<file path="src/rtl/sram_pkg.sv">
// Shared types and constants for the SRAM bank arbiter.
package sram_pkg;

  localparam int SRAM_ADDR_W = 20;
  localparam int SRAM_DATA_W = 32;

  // Requester indices: instruction fetch and data port.
  localparam logic PORT_IF   = 1'b0;
  localparam logic PORT_DATA = 1'b1;

  typedef enum logic [2:0] {
    ST_IDLE = 3'd0,
    ST_RD1  = 3'd1,
    ST_RD2  = 3'd2,
    ST_WR1  = 3'd3,
    ST_WR2  = 3'd4,
    ST_WR3  = 3'd5,
    ST_DONE = 3'd6
  } state_e;

endpackage

</file>
<file path="src/rtl/sram_rr_pick.sv">
// Two-way round-robin pick: a lone requester wins, a tie goes to the port
// that did not win last time.
module sram_rr_pick
  import sram_pkg::*;
(
  input  logic req0,
  input  logic req1,
  input  logic last_grant,
  output logic gnt_valid,
  output logic gnt_idx
);

  // Combinational grant decision.
  always_comb begin
    gnt_valid = req0 | req1;
    gnt_idx   = PORT_IF;
    if (req0 && req1) begin
      gnt_idx = ~last_grant;
    end else if (req1) begin
      gnt_idx = PORT_DATA;
    end
  end

endmodule

</file>
<file path="src/rtl/sram_arbiter.sv">
// Arbiter and cycle sequencer for one asynchronous SRAM bank shared by the
// instruction-fetch and data ports. All SRAM-facing outputs and acks come
// straight from flops so the strobes are glitch-free.
//
// state   | meaning
// IDLE    | sample requests, latch the winner
// RD1     | ce/oe low, address on the bus
// RD2     | strobes held, read data captured at the closing edge
// WR1     | ce low, address and data driven, we still high
// WR2     | we low
// WR3     | we back high, ce/address/data still held
// DONE    | strobes released, ack to the granted port
module sram_arbiter
  import sram_pkg::*;
#(
  parameter int ADDR_W = SRAM_ADDR_W,
  parameter int DATA_W = SRAM_DATA_W
) (
  input  logic              clk_mem,
  input  logic              rst,
  input  logic              req0,
  input  logic              req1,
  input  logic              we0,
  input  logic              we1,
  input  logic [ADDR_W-1:0] addr0,
  input  logic [ADDR_W-1:0] addr1,
  input  logic [DATA_W-1:0] wdata0,
  input  logic [DATA_W-1:0] wdata1,
  output logic              ack0,
  output logic              ack1,
  output logic [DATA_W-1:0] rdata,
  output logic [ADDR_W-1:0] sram_addr,
  output logic [DATA_W-1:0] sram_data_o,
  output logic              sram_data_t,
  input  logic [DATA_W-1:0] sram_data_i,
  output logic              sram_ce,
  output logic              sram_oe,
  output logic              sram_we,
  output logic              busy
);

  state_e            state_q, state_d;
  logic              last_grant_q, last_grant_d;
  logic              gnt_idx_q, gnt_idx_d;
  logic [ADDR_W-1:0] sram_addr_q, sram_addr_d;
  logic [DATA_W-1:0] sram_data_o_q, sram_data_o_d;
  logic              sram_data_t_q, sram_data_t_d;
  logic              sram_ce_q, sram_ce_d;
  logic              sram_oe_q, sram_oe_d;
  logic              sram_we_q, sram_we_d;
  logic              ack0_q, ack0_d;
  logic              ack1_q, ack1_d;
  logic [DATA_W-1:0] rdata_q, rdata_d;

  logic              gnt_valid;
  logic              gnt_idx;
  logic              sel_we;
  logic [ADDR_W-1:0] sel_addr;
  logic [DATA_W-1:0] sel_wdata;

  sram_rr_pick u_pick (
    .req0       (req0),
    .req1       (req1),
    .last_grant (last_grant_q),
    .gnt_valid  (gnt_valid),
    .gnt_idx    (gnt_idx)
  );

  // Steer the winning port's request fields.
  always_comb begin
    sel_we    = (gnt_idx == PORT_IF) ? we0    : we1;
    sel_addr  = (gnt_idx == PORT_IF) ? addr0  : addr1;
    sel_wdata = (gnt_idx == PORT_IF) ? wdata0 : wdata1;
  end

  // Next-state and next-output logic; outputs are computed for the state
  // being entered so they appear in that state's cycle.
  always_comb begin
    state_d       = state_q;
    last_grant_d  = last_grant_q;
    gnt_idx_d     = gnt_idx_q;
    sram_addr_d   = sram_addr_q;
    sram_data_o_d = sram_data_o_q;
    sram_data_t_d = sram_data_t_q;
    sram_ce_d     = sram_ce_q;
    sram_oe_d     = sram_oe_q;
    sram_we_d     = sram_we_q;
    ack0_d        = 1'b0;
    ack1_d        = 1'b0;
    rdata_d       = rdata_q;

    case (state_q)
      ST_IDLE: begin
        if (gnt_valid) begin
          gnt_idx_d     = gnt_idx;
          last_grant_d  = gnt_idx;
          sram_addr_d   = sel_addr;
          sram_data_o_d = sel_wdata;
          sram_ce_d     = 1'b0;
          if (sel_we) begin
            // we stays high here so it never falls together with ce.
            sram_data_t_d = 1'b1;
            state_d       = ST_WR1;
          end else begin
            sram_oe_d = 1'b0;
            state_d   = ST_RD1;
          end
        end
      end
      ST_RD1: begin
        state_d = ST_RD2;
      end
      ST_RD2: begin
        rdata_d   = sram_data_i;
        sram_ce_d = 1'b1;
        sram_oe_d = 1'b1;
        ack0_d    = (gnt_idx_q == PORT_IF);
        ack1_d    = (gnt_idx_q == PORT_DATA);
        state_d   = ST_DONE;
      end
      ST_WR1: begin
        sram_we_d = 1'b0;
        state_d   = ST_WR2;
      end
      ST_WR2: begin
        sram_we_d = 1'b1;
        state_d   = ST_WR3;
      end
      ST_WR3: begin
        sram_ce_d     = 1'b1;
        sram_data_t_d = 1'b0;
        ack0_d        = (gnt_idx_q == PORT_IF);
        ack1_d        = (gnt_idx_q == PORT_DATA);
        state_d       = ST_DONE;
      end
      ST_DONE: begin
        state_d = ST_IDLE;
      end
      default: begin
        sram_ce_d     = 1'b1;
        sram_oe_d     = 1'b1;
        sram_we_d     = 1'b1;
        sram_data_t_d = 1'b0;
        state_d       = ST_IDLE;
      end
    endcase
  end

  // State and registered outputs; reset releases the bus immediately.
  always_ff @(posedge clk_mem or posedge rst) begin
    if (rst) begin
      state_q       <= ST_IDLE;
      last_grant_q  <= PORT_DATA;
      gnt_idx_q     <= PORT_IF;
      sram_addr_q   <= '0;
      sram_data_o_q <= '0;
      sram_data_t_q <= 1'b0;
      sram_ce_q     <= 1'b1;
      sram_oe_q     <= 1'b1;
      sram_we_q     <= 1'b1;
      ack0_q        <= 1'b0;
      ack1_q        <= 1'b0;
      rdata_q       <= '0;
    end else begin
      state_q       <= state_d;
      last_grant_q  <= last_grant_d;
      gnt_idx_q     <= gnt_idx_d;
      sram_addr_q   <= sram_addr_d;
      sram_data_o_q <= sram_data_o_d;
      sram_data_t_q <= sram_data_t_d;
      sram_ce_q     <= sram_ce_d;
      sram_oe_q     <= sram_oe_d;
      sram_we_q     <= sram_we_d;
      ack0_q        <= ack0_d;
      ack1_q        <= ack1_d;
      rdata_q       <= rdata_d;
    end
  end

  assign ack0        = ack0_q;
  assign ack1        = ack1_q;
  assign rdata       = rdata_q;
  assign sram_addr   = sram_addr_q;
  assign sram_data_o = sram_data_o_q;
  assign sram_data_t = sram_data_t_q;
  assign sram_ce     = sram_ce_q;
  assign sram_oe     = sram_oe_q;
  assign sram_we     = sram_we_q;
  assign busy        = (state_q != ST_IDLE);

endmodule

</file>
<file path="config.mk">
export PLATFORM = ihp-sg13g2
export DESIGN_NAME = sram_arbiter
export DESIGN_NICKNAME = d
export VERILOG_FILES = /design/src/rtl/sram_pkg.sv /design/src/rtl/sram_rr_pick.sv /design/src/rtl/sram_arbiter.sv
export SDC_FILE = /design/constraint.sdc
export NUM_CORES = 1
export LEC_CHECK = 0
export BUFFER_PORTS_ARGS = -buffer_cell sg13g2_buf_1
export CAP_MARGIN = 20
export CORE_ASPECT_RATIO = 1.75
export CORE_MARGIN = 24
export CORE_UTILIZATION = 40
export CTS_CLUSTER_DIAMETER = 150
export DETAILED_ROUTE_END_ITERATION = 12
export PLACE_DENSITY_LB_ADDON = 0.1
export SLEW_MARGIN = 20
export SYNTH_ARGS = -nofsm -noshare
export SYNTH_HDL_FRONTEND = slang
export SYNTH_SLANG_ARGS = --single-unit
</file>
<file path="constraint.sdc">
create_clock -name clk_mem -period 5.3 [get_ports clk_mem]
set_clock_uncertainty 0.05 [all_clocks]
set_input_delay 0.53 -clock clk_mem [delete_from_list [all_inputs] [get_ports clk_mem]]
set_output_delay 0.53 -clock clk_mem [all_outputs]
set_load 0.02 [all_outputs]
</file>
* After elaboration in Yosys (flattened, before gate mapping)
Index checks and enable logic that the tools add are counted.
** Cells by class
- Equal/unequal tests :: 9
- Mux-type cells :: 19
- Bitwise gates (word level) :: 6
- Reduce and logical (&&, ||, !) cells :: 12
** Operators by type and width (count)
- $mux 32 :: 1
- $mux 20 :: 1
- $pmux 3 s5 :: 1
- $reduce_or 5->1 :: 3
- $mux 1 :: 10
- $eq 3x3->1 const B :: 3
- $pmux 1 s2 :: 4
- $eq 3x2->1 const B :: 2
- $ne 2x2->1 const B :: 3
- $reduce_and 3->1 :: 2
- $not 1->1 :: 5
- $reduce_and 2->1 :: 2
- $reduce_or 4->1 :: 1
- $eq 3x1->1 const B :: 1
- $logic_not 3->1 :: 1
- $mux 3 :: 1
- $reduce_bool 3->1 :: 1
- $mux 2 :: 1
- $reduce_or 2->1 :: 1
- $logic_and 1x1->1 :: 1
- $or 1x1->1 :: 1
** Storage, ports and cells
- Register bits after elaboration :: 95
- Input port bits :: 142
- Output and inout bits :: 91
- Word-level logic and storage cells :: 58

* Depth between registers and ports, before layout
Gate-level depths: netlist (run 1).
- Depth after elaboration :: 6
- Depth in mapped cells :: 6
- Gate-level depth less buffers :: 4

* Cells and area by module
From an unflattened synthesis (run 1), not the netlist that was laid out.
** Unflattened totals
- Cell total of the unflattened synthesis :: 294
- Area total of the unflattened synthesis :: 7845.5 um^2
** Modules (own cells, without submodules)
- sram_arbiter :: instances 1, cells an instance 291, area an instance 7821.9 um^2, sequential area each 4653.9 um^2
- sram_rr_pick :: instances 1, cells an instance 3, area an instance 23.6 um^2, sequential area each 0.0 um^2

* Worst setup path after synthesis (run 1)
Ideal clock, no wire load.
- Path kind :: in2reg
- Start point :: input req0
- End point :: register sram_addr_q[0], in the netlist sram_addr[0]
- Library setup time :: 128 ps
- Arrival time :: 1023 ps
- Data required time :: 5122 ps
- Setup slack :: 4099 ps
- Cell stages on the path :: 6
- Buffers on the path :: 2
- Cells stage by stage :: nand2b_1 -> nand2_1 -> buf_2 -> buf_1 -> o21ai_1 -> a22oi_1
** On the way
- Cells in the longest elaborated chain, start to end :: 3
- Elaborated cells on any way between the ends :: 5
- Those cells by class :: mux: 2; bitwise: 1; reduce/logical: 2
** Ends and longest elaborated chain
- from (decl) :: line sram_arbiter.sv:21 : input logic req0,
- $logic_and 1x1->1 :: line sram_rr_pick.sv:17 : if (req0 && req1) begin
- $mux 1 :: line sram_rr_pick.sv:17
- $mux 20 :: line sram_arbiter.sv:72 : sel_addr = (gnt_idx == PORT_IF) ? addr0 : addr1;
- to (signal assigned) :: line sram_arbiter.sv:168 : sram_addr_q <= sram_addr_d;
- to (decl) :: line sram_arbiter.sv:45 : logic [ADDR_W-1:0] sram_addr_q, sram_addr_d;
Several ways; a longest one is shown, not always the timed one.
A chain may end at the register's enable or synchronous reset.

* Worst setup path in the final report (run 1)
- Start point :: input req0
- End point :: register sram_addr_q[3], in the netlist sram_addr[3]
Same word-level chain as after synthesis.

==> results of run 1 <==
sequential cells by signal (all words and copies together), names as in the netlist:
register      flops
gnt_idx_q         1
sram_oe           1
sram_we           1
sram_addr        20
ack0              1
ack1              1
sram_data_o      32
rdata            32
sram_ce           1
sram_data_t       1
state_q           3
last_grant_q      1
worst reg2reg max path, stage delays in order (launching register included):
cell	delay, ps
dfrbpq_1	230
nor3_2	270
buf_1	200
buf_1	170
buf_1	170
buf_1	190
buf_1	210
a22oi_1	100
cell usage in the layout, fill, tap and decap left out:
cell / n
a21o_1: 1
a21oi_1: 5
a22oi_1: 56
and2_1: 3
buf_1: 288
buf_16: 16
buf_8: 1
dfrbpq_1: 95
inv_1: 63
mux2_1: 32
nand2_1: 6
nand2b_1: 3
nand3b_1: 52
nor2_1: 3
nor2b_1: 2
nor3_1: 1
nor3_2: 1
o21ai_1: 59
xor2_1: 1
routing by layer:
layer / up-vias / GRT usage, % / wire [µm]
Metal5: - / 0 / 4
Metal2: 1745 / 18.0 / 10300
Metal4: 2 / 0 / 214
Metal1: 2061 / - / -
Metal3: 57 / 13.1 / 10100
kinds of logic after synthesis:
logic type / synth area share, %
compound gates: 15.1
buf+inv: 8.41
flops: 58.6
simple gates: 10.4
mux: 7.31
xor+xnor: 0.183
stage by stage:
stage | hold WS (ps) | setup WS [ps] | total power, W
after floorplan | 187 | 2870 | 0.00214
after global routing | 233 | 3420 | 0.00326
after CTS | 213 | 3570 | 0.00313
after global placement | 215 | 3320 | 0.00245
after detailed placement | 209 | 3270 | 0.00247
final | 219 | 3580 | 0.00310
Yosys cell counts:
| cell | n | share of area, % |
|---|---|---|
| nor3_2 | 1 | 0.21 |
| and2_1 | 3 | 0.34 |
| a22oi_1 | 56 | 7.7 |
| dfrbpq_1 | 95 | 59 |
| o21ai_1 | 59 | 6.7 |
| buf_1 | 15 | 1.4 |
| buf_2 | 10 | 1.1 |
| nor2b_1 | 2 | 0.23 |
| mux2_1 | 32 | 7.3 |
| a21oi_1 | 5 | 0.57 |
| nor2_1 | 3 | 0.27 |
| nor3_1 | 1 | 0.11 |
| buf_4 | 9 | 1.6 |
| nand2_1 | 6 | 0.55 |
| xor2_1 | 1 | 0.18 |
| nand3b_1 | 52 | 8.3 |
| a21o_1 | 1 | 0.16 |
| inv_1 | 62 | 4.2 |
| nand2b_1 | 3 | 0.34 |
layout make-up:
class	instances	area (µm²)
Fill cell	1098	8790
Multi-Input combinational cell	225	2620
Inverter	62	337
Sequential cell	95	4650
Clock inverter	1	5.44
Clock buffer	17	749
Timing Repair Buffer	288	2090
worst paths after layout:
| path | startpoint | to | slack [ps] | cells after the start |
|---|---|---|---|---|
| worst max-delay path | req0 | sram_addr[3] | 3580 | 9 |
| worst min-delay path | gnt_idx_q | ack0 | 220 | 1 |
| worst max register to register | state_q[0] | sram_addr[3] | 3590 | 7 |
| worst min register to register | gnt_idx_q | ack0 | 220 | 1 |
| max in group asynchronous | rst | sram_data_o[12] | 3610 | 7 |
| min in group asynchronous | rst | rdata[13] | 490 | 2 |
report_power, final:
group / switching (W) / internal, W
registers: 0.000108 / 0.00143
clock network: 0.000204 / 0.000451
logic: 0.000555 / 0.000350
total: 0.000867 / 0.00223
==> flow_metrics.py, run 1 <==
metrics = {
    "run_status": {
        "status": "finished with violations",
        "violations": "max-fanout violations",
    },
    "power": {
        "p_leak_nw": 611,
        "power_density_nw_per_um2": 296,
        "ir_worst_vdd_mv": 3.70,
    },
    "route": {
        "firstDrtPassIters": 4,
        "postRouteAntennaNets": 0,
        "drcViolationCount": 0,
        "drt_iter0_drc": 169,
        "viasPerCell": 5.62,
        "drt-wirelength-per-cell_um": 29.9,
        "vias": 3865,
        "drt_wl_total_um": 20600,
    },
    "worst_setup_path": {
        "crit_path_end_kind": "flip-flop",
        "path_max_fanout": 8,
        "crit_top_cell": "buf_1",
        "max_stage_delay_ps": 200,
        "cp-start-kind": "input pin",
        "arrival_ps": 1830,
        "cp_num_buf_inv": 5,
        "path_class": "input pin to flip-flop",
        "critical-path-slowest-cell": "buf_1",
        "cp_data_required_time_ps": 5400,
        "path_cells": "buf_1, nand2b_1, nand2_1, buf_1, buf_1, buf_1, buf_1, o21ai_1, a22oi_1",
        "worst_path_dominant_cell_family": "buffers and inverters",
    },
    "timing": {
        "final_max_slew_viol_count": 0,
        "finalHoldViolations": 0,
        "fin_tns_setup_ps": 0,
        "slew_headroom_pct": 89.1,
        "fmax_ghz": 0.581,
        "drv_fanout": 1,
        "rsz0062_at_grt": "no",
        "setup-violations-final": 0,
        "fin_crit_sh_pct": 32.5,
        "tightest_slew_ps": 274,
        "min_period_ps": 1720,
    },
    "clock_tree": {
        "clock_path_buffers": 2,
        "clkSlewWorstSetupHoldPaths_ps": 30,
        "cts_sinks": 95,
        "cts_max_level": 4,
        "hold_buffers": 0,
        "cts_setup_buffers": 0,
        "clock_latency_ps": 290,
        "cts_buffers": 17,
        "cts_resized": 0,
        "cts_tree": "built",
        "clockRootBuffer": "buf_8",
    },
    "logic_synthesis": {
        "syn_inst": 416,
        "seq_area_frac_synth_pct": 58.6,
        "syn_nets": 558,
        "syn-cell-area_um2": 7940,
        "synth_seq_cells": 95,
        "yosysUniqueCellTypes": 19,
        "yosysWarnings": 1,
        "syn_avg_cell_area_um2": 19.1,
    },
    "cells_and_area": {
        "fin_area_um2": 10500,
        "stdcell_count": 688,
        "area_growth_pct": 31.7,
        "antennaDiodeCount": 0,
        "drive_gt1_share_pct": 2.62,
        "fin_util_pct": 54.3,
        "final_nets": 831,
    },
    "placed_design": {
        "place_area_um2": 9700,
        "place_inst": 670,
        "hpwl_um": 17700,
        "port_buffers": 232,
        "gp_congestion": 0.605,
    },
    "die": {
        "taps": 0,
        "die_area_um2": 36200,
        "dieHeight_um": 234,
        "num_rows": 48,
        "boundaryPins": 233,
        "die_x_um": 155,
        "initial_core_util_pct": 41.3,
        "core_area_um2": 19200,
    },
    "global_routing": {
        "antenna_found_initial": 0,
        "grt_max_degree": 17,
        "grt-ovfl-total": 0,
        "first_global_vias": 4143,
        "grt_pass1_wl_um": 30200,
        "grtUsageTotal_pct": 7.67,
    },
    "min_path": {
        "worst_hold_path_type": "flip-flop to flip-flop",
    },
    "flow_run": {
        "maxCapViolCount": 0,
    },
}
Note: power is estimated with default switching activity, not from simulation.
==> run 2, diff against run 1 <==
==> constraint.sdc (replaced) <==
create_clock -name clk_mem -period 1.6 [get_ports clk_mem]
set_clock_uncertainty 0.05 [all_clocks]
set_input_delay 0.16 -clock clk_mem [delete_from_list [all_inputs] [get_ports clk_mem]]
set_output_delay 0.16 -clock clk_mem [all_outputs]
set_load 0.02 [all_outputs]
==> flow_metrics.py, run 2 (synthesis gave the netlist of run 1 again) <==
metrics = {
    "die": {
        "die_x_um": 155,
        "num_rows": 48,
        "boundaryPins": 233,
        "taps": 0,
        "core_area_um2": 19200,
        "die_area_um2": 36200,
        "dieHeight_um": 234,
        "initial_core_util_pct": 41.3,
    },
    "power": {
        "power_w": 0.0104,
        "net-switching-power_w": 0.00296,
        "p_int_w": 0.00748,
        "switching_share_pct": 28.3,
        "p_leak_nw": 581,
        "power_density_nw_per_um2": 942,
        "p_clk_share_pct": 21.1,
        "ir_worst_vdd_mv": 11.6,
        "seqPwrFrac_pct": 48.7,
        "comb_power_share_pct": 30.3,
    },
    "clock_tree": {
        "cts_tree": "built",
        "cts_sinks": 95,
        "clkSlewWorstSetupHoldPaths_ps": 30,
        "clock_latency_ps": 290,
        "cts_setup_buffers": 0,
        "cts_resized": 0,
        "clockRootBuffer": "buf_8",
        "hold_buffers": 25,
        "cts_buffers": 17,
        "clock_path_buffers": 2,
        "cts_max_level": 4,
    },
    "timing": {
        "finalHoldViolations": 0,
        "min_period_ps": 1240,
        "final_max_slew_viol_count": 0,
        "fin_crit_sh_pct": 77.5,
        "slew_headroom_pct": 90.1,
        "fmax_ghz": 0.806,
        "fin_tns_setup_ps": 0,
        "tightest_slew_ps": 247,
        "setup-violations-final": 0,
        "drv_fanout": 1,
        "worst_slack_ps": 360,
        "rsz0062_at_grt": "no",
    },
    "placed_design": {
        "hpwl_um": 18100,
        "port_buffers": 232,
        "place_inst": 680,
        "gp_congestion": 0.613,
        "pre_cts_ws_ps": 295,
    },
    "min_path": {
        "worst_hold_path_type": "input pin to flip-flop",
    },
    "worst_setup_path": {
        "arrival_ps": 1030,
        "reg2reg_slack_ps": 390,
        "max_stage_delay_ps": 230,
        "crit_path_end_kind": "output pin",
        "endpoint": "busy",
        "path_max_fanout": 7,
        "cp_num_cells": 3,
        "worst_path_dominant_cell_family": "buffers and inverters",
        "path_class": "flip-flop to output pin",
        "cp_num_buf_inv": 2,
        "startpoint": "state_q[0]",
        "cp_data_required_time_ps": 1390,
        "cp-start-kind": "flip-flop",
        "path_cells": "nor3_2, inv_1, buf_1",
        "reg2reg_depth": 5,
        "r2r_end": "sram_addr[6]",
        "critical-path-slowest-cell": "dfrbpq_1",
        "reg2reg_from": "state_q[0]",
    },
    "global_routing": {
        "metal4_usage_pct": 0,
        "antenna_found_initial": 0,
        "first_global_vias": 4390,
        "use_metal2_pct": 20.0,
        "grt-ovfl-total": 0,
        "top_usage_layer": "Metal2",
        "grt_max_degree": 17,
        "grtUsageTotal_pct": 8.28,
        "grt.metal3_usage_pct": 13.7,
        "grt_pass1_wl_um": 32500,
    },
    "cells_and_area": {
        "seq_area_um2": 4650,
        "drive_gt1_share_pct": 4.95,
        "layout_commonest_cell": "buf_1",
        "multi_input_area_um2": 2620,
        "stdcell_count": 727,
        "final_cell_mix": "281 x buf_1, 95 x dfrbpq_1, 62 x inv_1",
        "area_growth_pct": 39.5,
        "n_fill_cell": 1060,
        "antennaDiodeCount": 0,
        "final_nets": 870,
    },
    "route": {
        "drt_iter0_drc": 197,
        "firstDrtPassIters": 4,
        "drt-wirelength-per-cell_um": 30.5,
        "vias": 4056,
        "viasPerCell": 5.58,
        "drcViolationCount": 0,
        "postRouteAntennaNets": 0,
        "drt_wl_total_um": 22200,
    },
    "flow_run": {
        "maxCapViolCount": 0,
    },
    "run_status": {
        "status": "finished with violations",
        "violations": "max-fanout violations",
    },
}
-- run 2: cell count changes in the layout (fill, tap and decap cells not counted), moves of 6 or more --
cell           previous run  this run
buf_1                   288       281
dlygate4sd3_1             0        29
buf_2                     0        10
buf_4                     0         6
-- run 2: worst min-delay path by stage --
stage                                from        end  slack [ps]  cells after the start
after floorplan                 gnt_idx_q       ack0         190                      1
after global placement          gnt_idx_q       ack0         220                      1
after detailed placement        gnt_idx_q       ack0         220                      1
after CTS                 sram_data_i[25]  rdata[25]        0.06                      2
after global routing       sram_data_i[2]   rdata[2]           4                      2
final                     sram_data_i[25]  rdata[25]          10                      2
-- run 2: per-layer routing --
layer   wire length, µm  part of all wire, %
Metal5                0                    0
Metal4              299                  1.3
Metal2            11200                   51
Metal3            10600                   48
-- run 2: cell type report --
class,count,share of cell area (%)
clock buffers,17,6.76
clock inverters,1,0.0491
inverters,62,3.06
multi-input cells,225,23.7
flip-flops and latches,95,42.0
repair buffers,327,24.5
-- run 2: power by group through the flow --
stage | Clock (W) | Combinational, W | Sequential (W)
after floorplan | 0 | 0.00143 | 0.00564
after global placement | 0 | 0.00312 | 0.00509
after detailed placement | 0 | 0.00316 | 0.00510
after CTS | 0.00223 | 0.00321 | 0.00508
after global routing | 0.00231 | 0.00348 | 0.00517
final | 0.00220 | 0.00316 | 0.00508
-- run 2: metrics by stage --
| step | hold WS [ps] | cell area [µm²] | utilization (%) |
|---|---|---|---|
| global placement | 218 | 9860 | 51.2 |
| finish | 14.8 | 11100 | 57.6 |
| global route | 4.31 | 11100 | 57.6 |
| CTS | 0.0562 | 11000 | 57.2 |
| detailed placement | 224 | 9860 | 51.2 |
| floorplan | 187 | 7950 | - |
==> run 3, diff against run 2 <==
--- a/config.mk
+++ b/config.mk
@@ -5,6 +5,7 @@
 export SDC_FILE = /design/constraint.sdc
 export NUM_CORES = 1
 export LEC_CHECK = 0
+export ABC_AREA = 1
 export BUFFER_PORTS_ARGS = -buffer_cell sg13g2_buf_1
 export CAP_MARGIN = 20
 export CORE_ASPECT_RATIO = 1.75
==> constraint.sdc (replaced) <==
create_clock -name clk_mem -period 1.2 [get_ports clk_mem]
set_clock_uncertainty 0.05 [all_clocks]
set_input_delay 0.12 -clock clk_mem [delete_from_list [all_inputs] [get_ports clk_mem]]
set_output_delay 0.12 -clock clk_mem [all_outputs]
set_load 0.02 [all_outputs]
==> flow_metrics.py, run 3 <==
metrics = {
    "worst_setup_path": {
        "reg2reg_slack_ps": 100,
        "crit_path_end_kind": "flip-flop",
        "arrival_ps": 1210,
        "cp-start-kind": "flip-flop",
        "startpoint": "state_q[1]",
        "r2r_end": "sram_addr[7]",
        "reg2reg_from": "state_q[1]",
        "reg2reg_depth": 7,
        "path_max_fanout": 8,
        "cp_data_required_time_ps": 1310,
        "path_class": "flip-flop to flip-flop",
    },
    "global_routing": {
        "grt.metal3_usage_pct": 13.8,
        "top_usage_layer": "Metal2",
        "grt_max_degree": 17,
        "use_metal2_pct": 20.0,
        "metal4_usage_pct": 0.329,
        "grt-ovfl-total": 0,
        "antenna_found_initial": 0,
        "grt_pass1_wl_um": 32600,
        "grtUsageTotal_pct": 8.36,
        "first_global_vias": 4399,
    },
    "route": {
        "postRouteAntennaNets": 0,
        "drt_wl_total_um": 22000,
        "viasPerCell": 5.27,
        "vias": 4149,
        "metal2_length_um": 11100,
        "drt_iter0_drc": 169,
        "drcViolationCount": 0,
        "wl_metal4_um": 371,
        "firstDrtPassIters": 6,
        "wl_metal3_um": 10500,
        "drt-wirelength-per-cell_um": 27.9,
    },
    "timing": {
        "rsz0062_at_grt": "yes",
        "tightest_slew_ps": 220,
        "hold_ws_ps": 12.0,
        "fmax_ghz": 0.907,
        "drv_fanout": 1,
        "fin_crit_sh_pct": 91.8,
        "final_max_slew_viol_count": 0,
        "worst_slack_ps": 97.9,
        "finalHoldViolations": 0,
        "setup-violations-final": 0,
        "slew_headroom_pct": 91.2,
        "min_period_ps": 1100,
        "fin_tns_setup_ps": 0,
    },
    "cells_and_area": {
        "area_growth_pct": 51.5,
        "drive_gt1_share_pct": 6.73,
        "layout_commonest_cell": "buf_1",
        "fin_area_um2": 11800,
        "antennaDiodeCount": 0,
        "final_cell_mix": "275 x buf_1, 95 x dfrbpq_1, 78 x dlygate4sd3_1",
        "final_nets": 930,
    },
    "power": {
        "p_leak_nw": 552,
        "ir_worst_vdd_mv": 24.0,
        "power_density_nw_per_um2": 1190,
        "power_w": 0.0140,
    },
    "die": {
        "num_rows": 48,
        "core_area_um2": 19100,
        "dieHeight_um": 233,
        "initial_core_util_pct": 40.9,
        "taps": 0,
        "die_area_um2": 35800,
        "die_x_um": 154,
        "boundaryPins": 233,
    },
    "min_path": {
        "hold_start": "addr0[2]",
        "hold_end": "sram_addr[2]",
        "hold_path_depth": 3,
        "worst_hold_path_type": "input pin to flip-flop",
    },
    "clock_tree": {
        "cts_tree": "built",
        "cts_max_level": 4,
        "clock_latency_ps": 290,
        "cts_sinks": 95,
        "clock_path_buffers": 2,
        "cts_buffers": 17,
        "clkSlewWorstSetupHoldPaths_ps": 30,
        "clockRootBuffer": "buf_8",
    },
    "logic_synthesis": {
        "synth_top_cells_by_count": "95 x dfrbpq_1, 65 x nand2_1, 55 x a21oi_1, 55 x o21ai_1, 53 x nor2b_1",
        "yosysMostFrequentCell": "dfrbpq_1",
        "synth-main-ff-cell": "dfrbpq_1",
        "yosysTopAreaCell": "dfrbpq_1",
        "seq_area_frac_synth_pct": 59.6,
        "synthTopCellsByArea": "dfrbpq_1 60%, mux2_1 7.4%, a21oi_1 6.4%",
        "synth_top_area_share_pct": 59.6,
        "syn-cell-area_um2": 7810,
        "syn_inst": 416,
        "yosysWarnings": 1,
        "yosysUniqueCellTypes": 24,
        "synth_seq_cells": 95,
        "syn_nets": 558,
        "syn_avg_cell_area_um2": 18.8,
    },
    "placed_design": {
        "hpwl_um": 17200,
        "port_buffers": 232,
        "gp_congestion": 0.606,
        "pre_cts_ws_ps": -78.7,
        "place_area_um2": 9750,
    },
    "run_status": {
        "violations": "max-fanout violations",
        "status": "finished with violations",
    },
    "flow_run": {
        "maxCapViolCount": 0,
    },
}
[run 3: changes by cell type after synthesis, moves of 10 or more]
cell | before | now
a21oi_1 | 5 | 55
nand3b_1 | 52 | 1
a22oi_1 | 56 | 0
inv_1 | 62 | 13
nand2_1 | 6 | 65
nor2b_1 | 2 | 53
buf_1 | 15 | 5
[run 3: kinds of logic after synthesis]
group,synth area share (%)
and+or+nand+nor,14.4
AOI/OAI and AO/OA,12.9
DFF,59.6
buffers and inverters,5.63
muxes,7.44
[run 3: per-stage QoR]
| stage | utilization, % | instances |
|---|---|---|
| 3_5_place_dp | 51.1 | 689 |
| 5_1_grt | 62.0 | 787 |
| 2_1_floorplan | - | 416 |
| 6_report | 62.0 | 787 |
| 4_1_cts | 61.8 | 785 |
| 3_3_place_gp | 51.1 | 688 |
[run 3: layer usage]
| layer | share of wire, % | vias up |
|---|---|---|
| Metal5 | 0.0091 | - |
| Metal2 | 50 | 1873 |
| Metal3 | 48 | 67 |
| Metal4 | 1.7 | 2 |
| Metal1 | - | 2207 |
[run 3: how the worst max path moves through the flow]
stage	end	slack, ps	cells after the start
2_1_floorplan	sram_addr[13]	190	9
5_1_grt	sram_addr[7]	-30	7
3_3_place_gp	sram_addr[7]	80	7
6_report	sram_addr[7]	100	7
3_5_place_dp	sram_data_o[25]	-80	10
4_1_cts	sram_addr[7]	6	7
[run 3: critical path, stage by stage (launching register included)]
cell and delay [ps]:
dfrbpq_1 210, inv_1 70, nand2_2 80, inv_2 60, nand2_2 110, buf_2 150
buf_2 130, o21ai_1 120
[run 3: layout make-up]
class                   count  area (µm²)
multi-input cells         279        2720
flip-flops and latches     95        4650
inverters                  14        83.5
fillers                   960        7250
clock inverters             1        5.44
repair buffers            381        3610
clock buffers              17         749
[run 3: timing repair]
item / in CTS / in global routing
hold endpoints to repair: 77 / 0
endpoints found under the setup margin: 5 / 33
gates resized for setup: 2 / 12
hold buffers: 78 / 0
gates cloned: 0 / 0
setup buffers: 0 / 2
[run 3: report_power, final]
| part | internal, W | switching (W) | total, W |
|---|---|---|---|
| registers | 0.00636 | 0.000442 | 0.00680 |
| logic | 0.00180 | 0.00250 | 0.00430 |
| clock network | 0.00200 | 0.000943 | 0.00294 |
| total | 0.0102 | 0.00389 | 0.0140 |
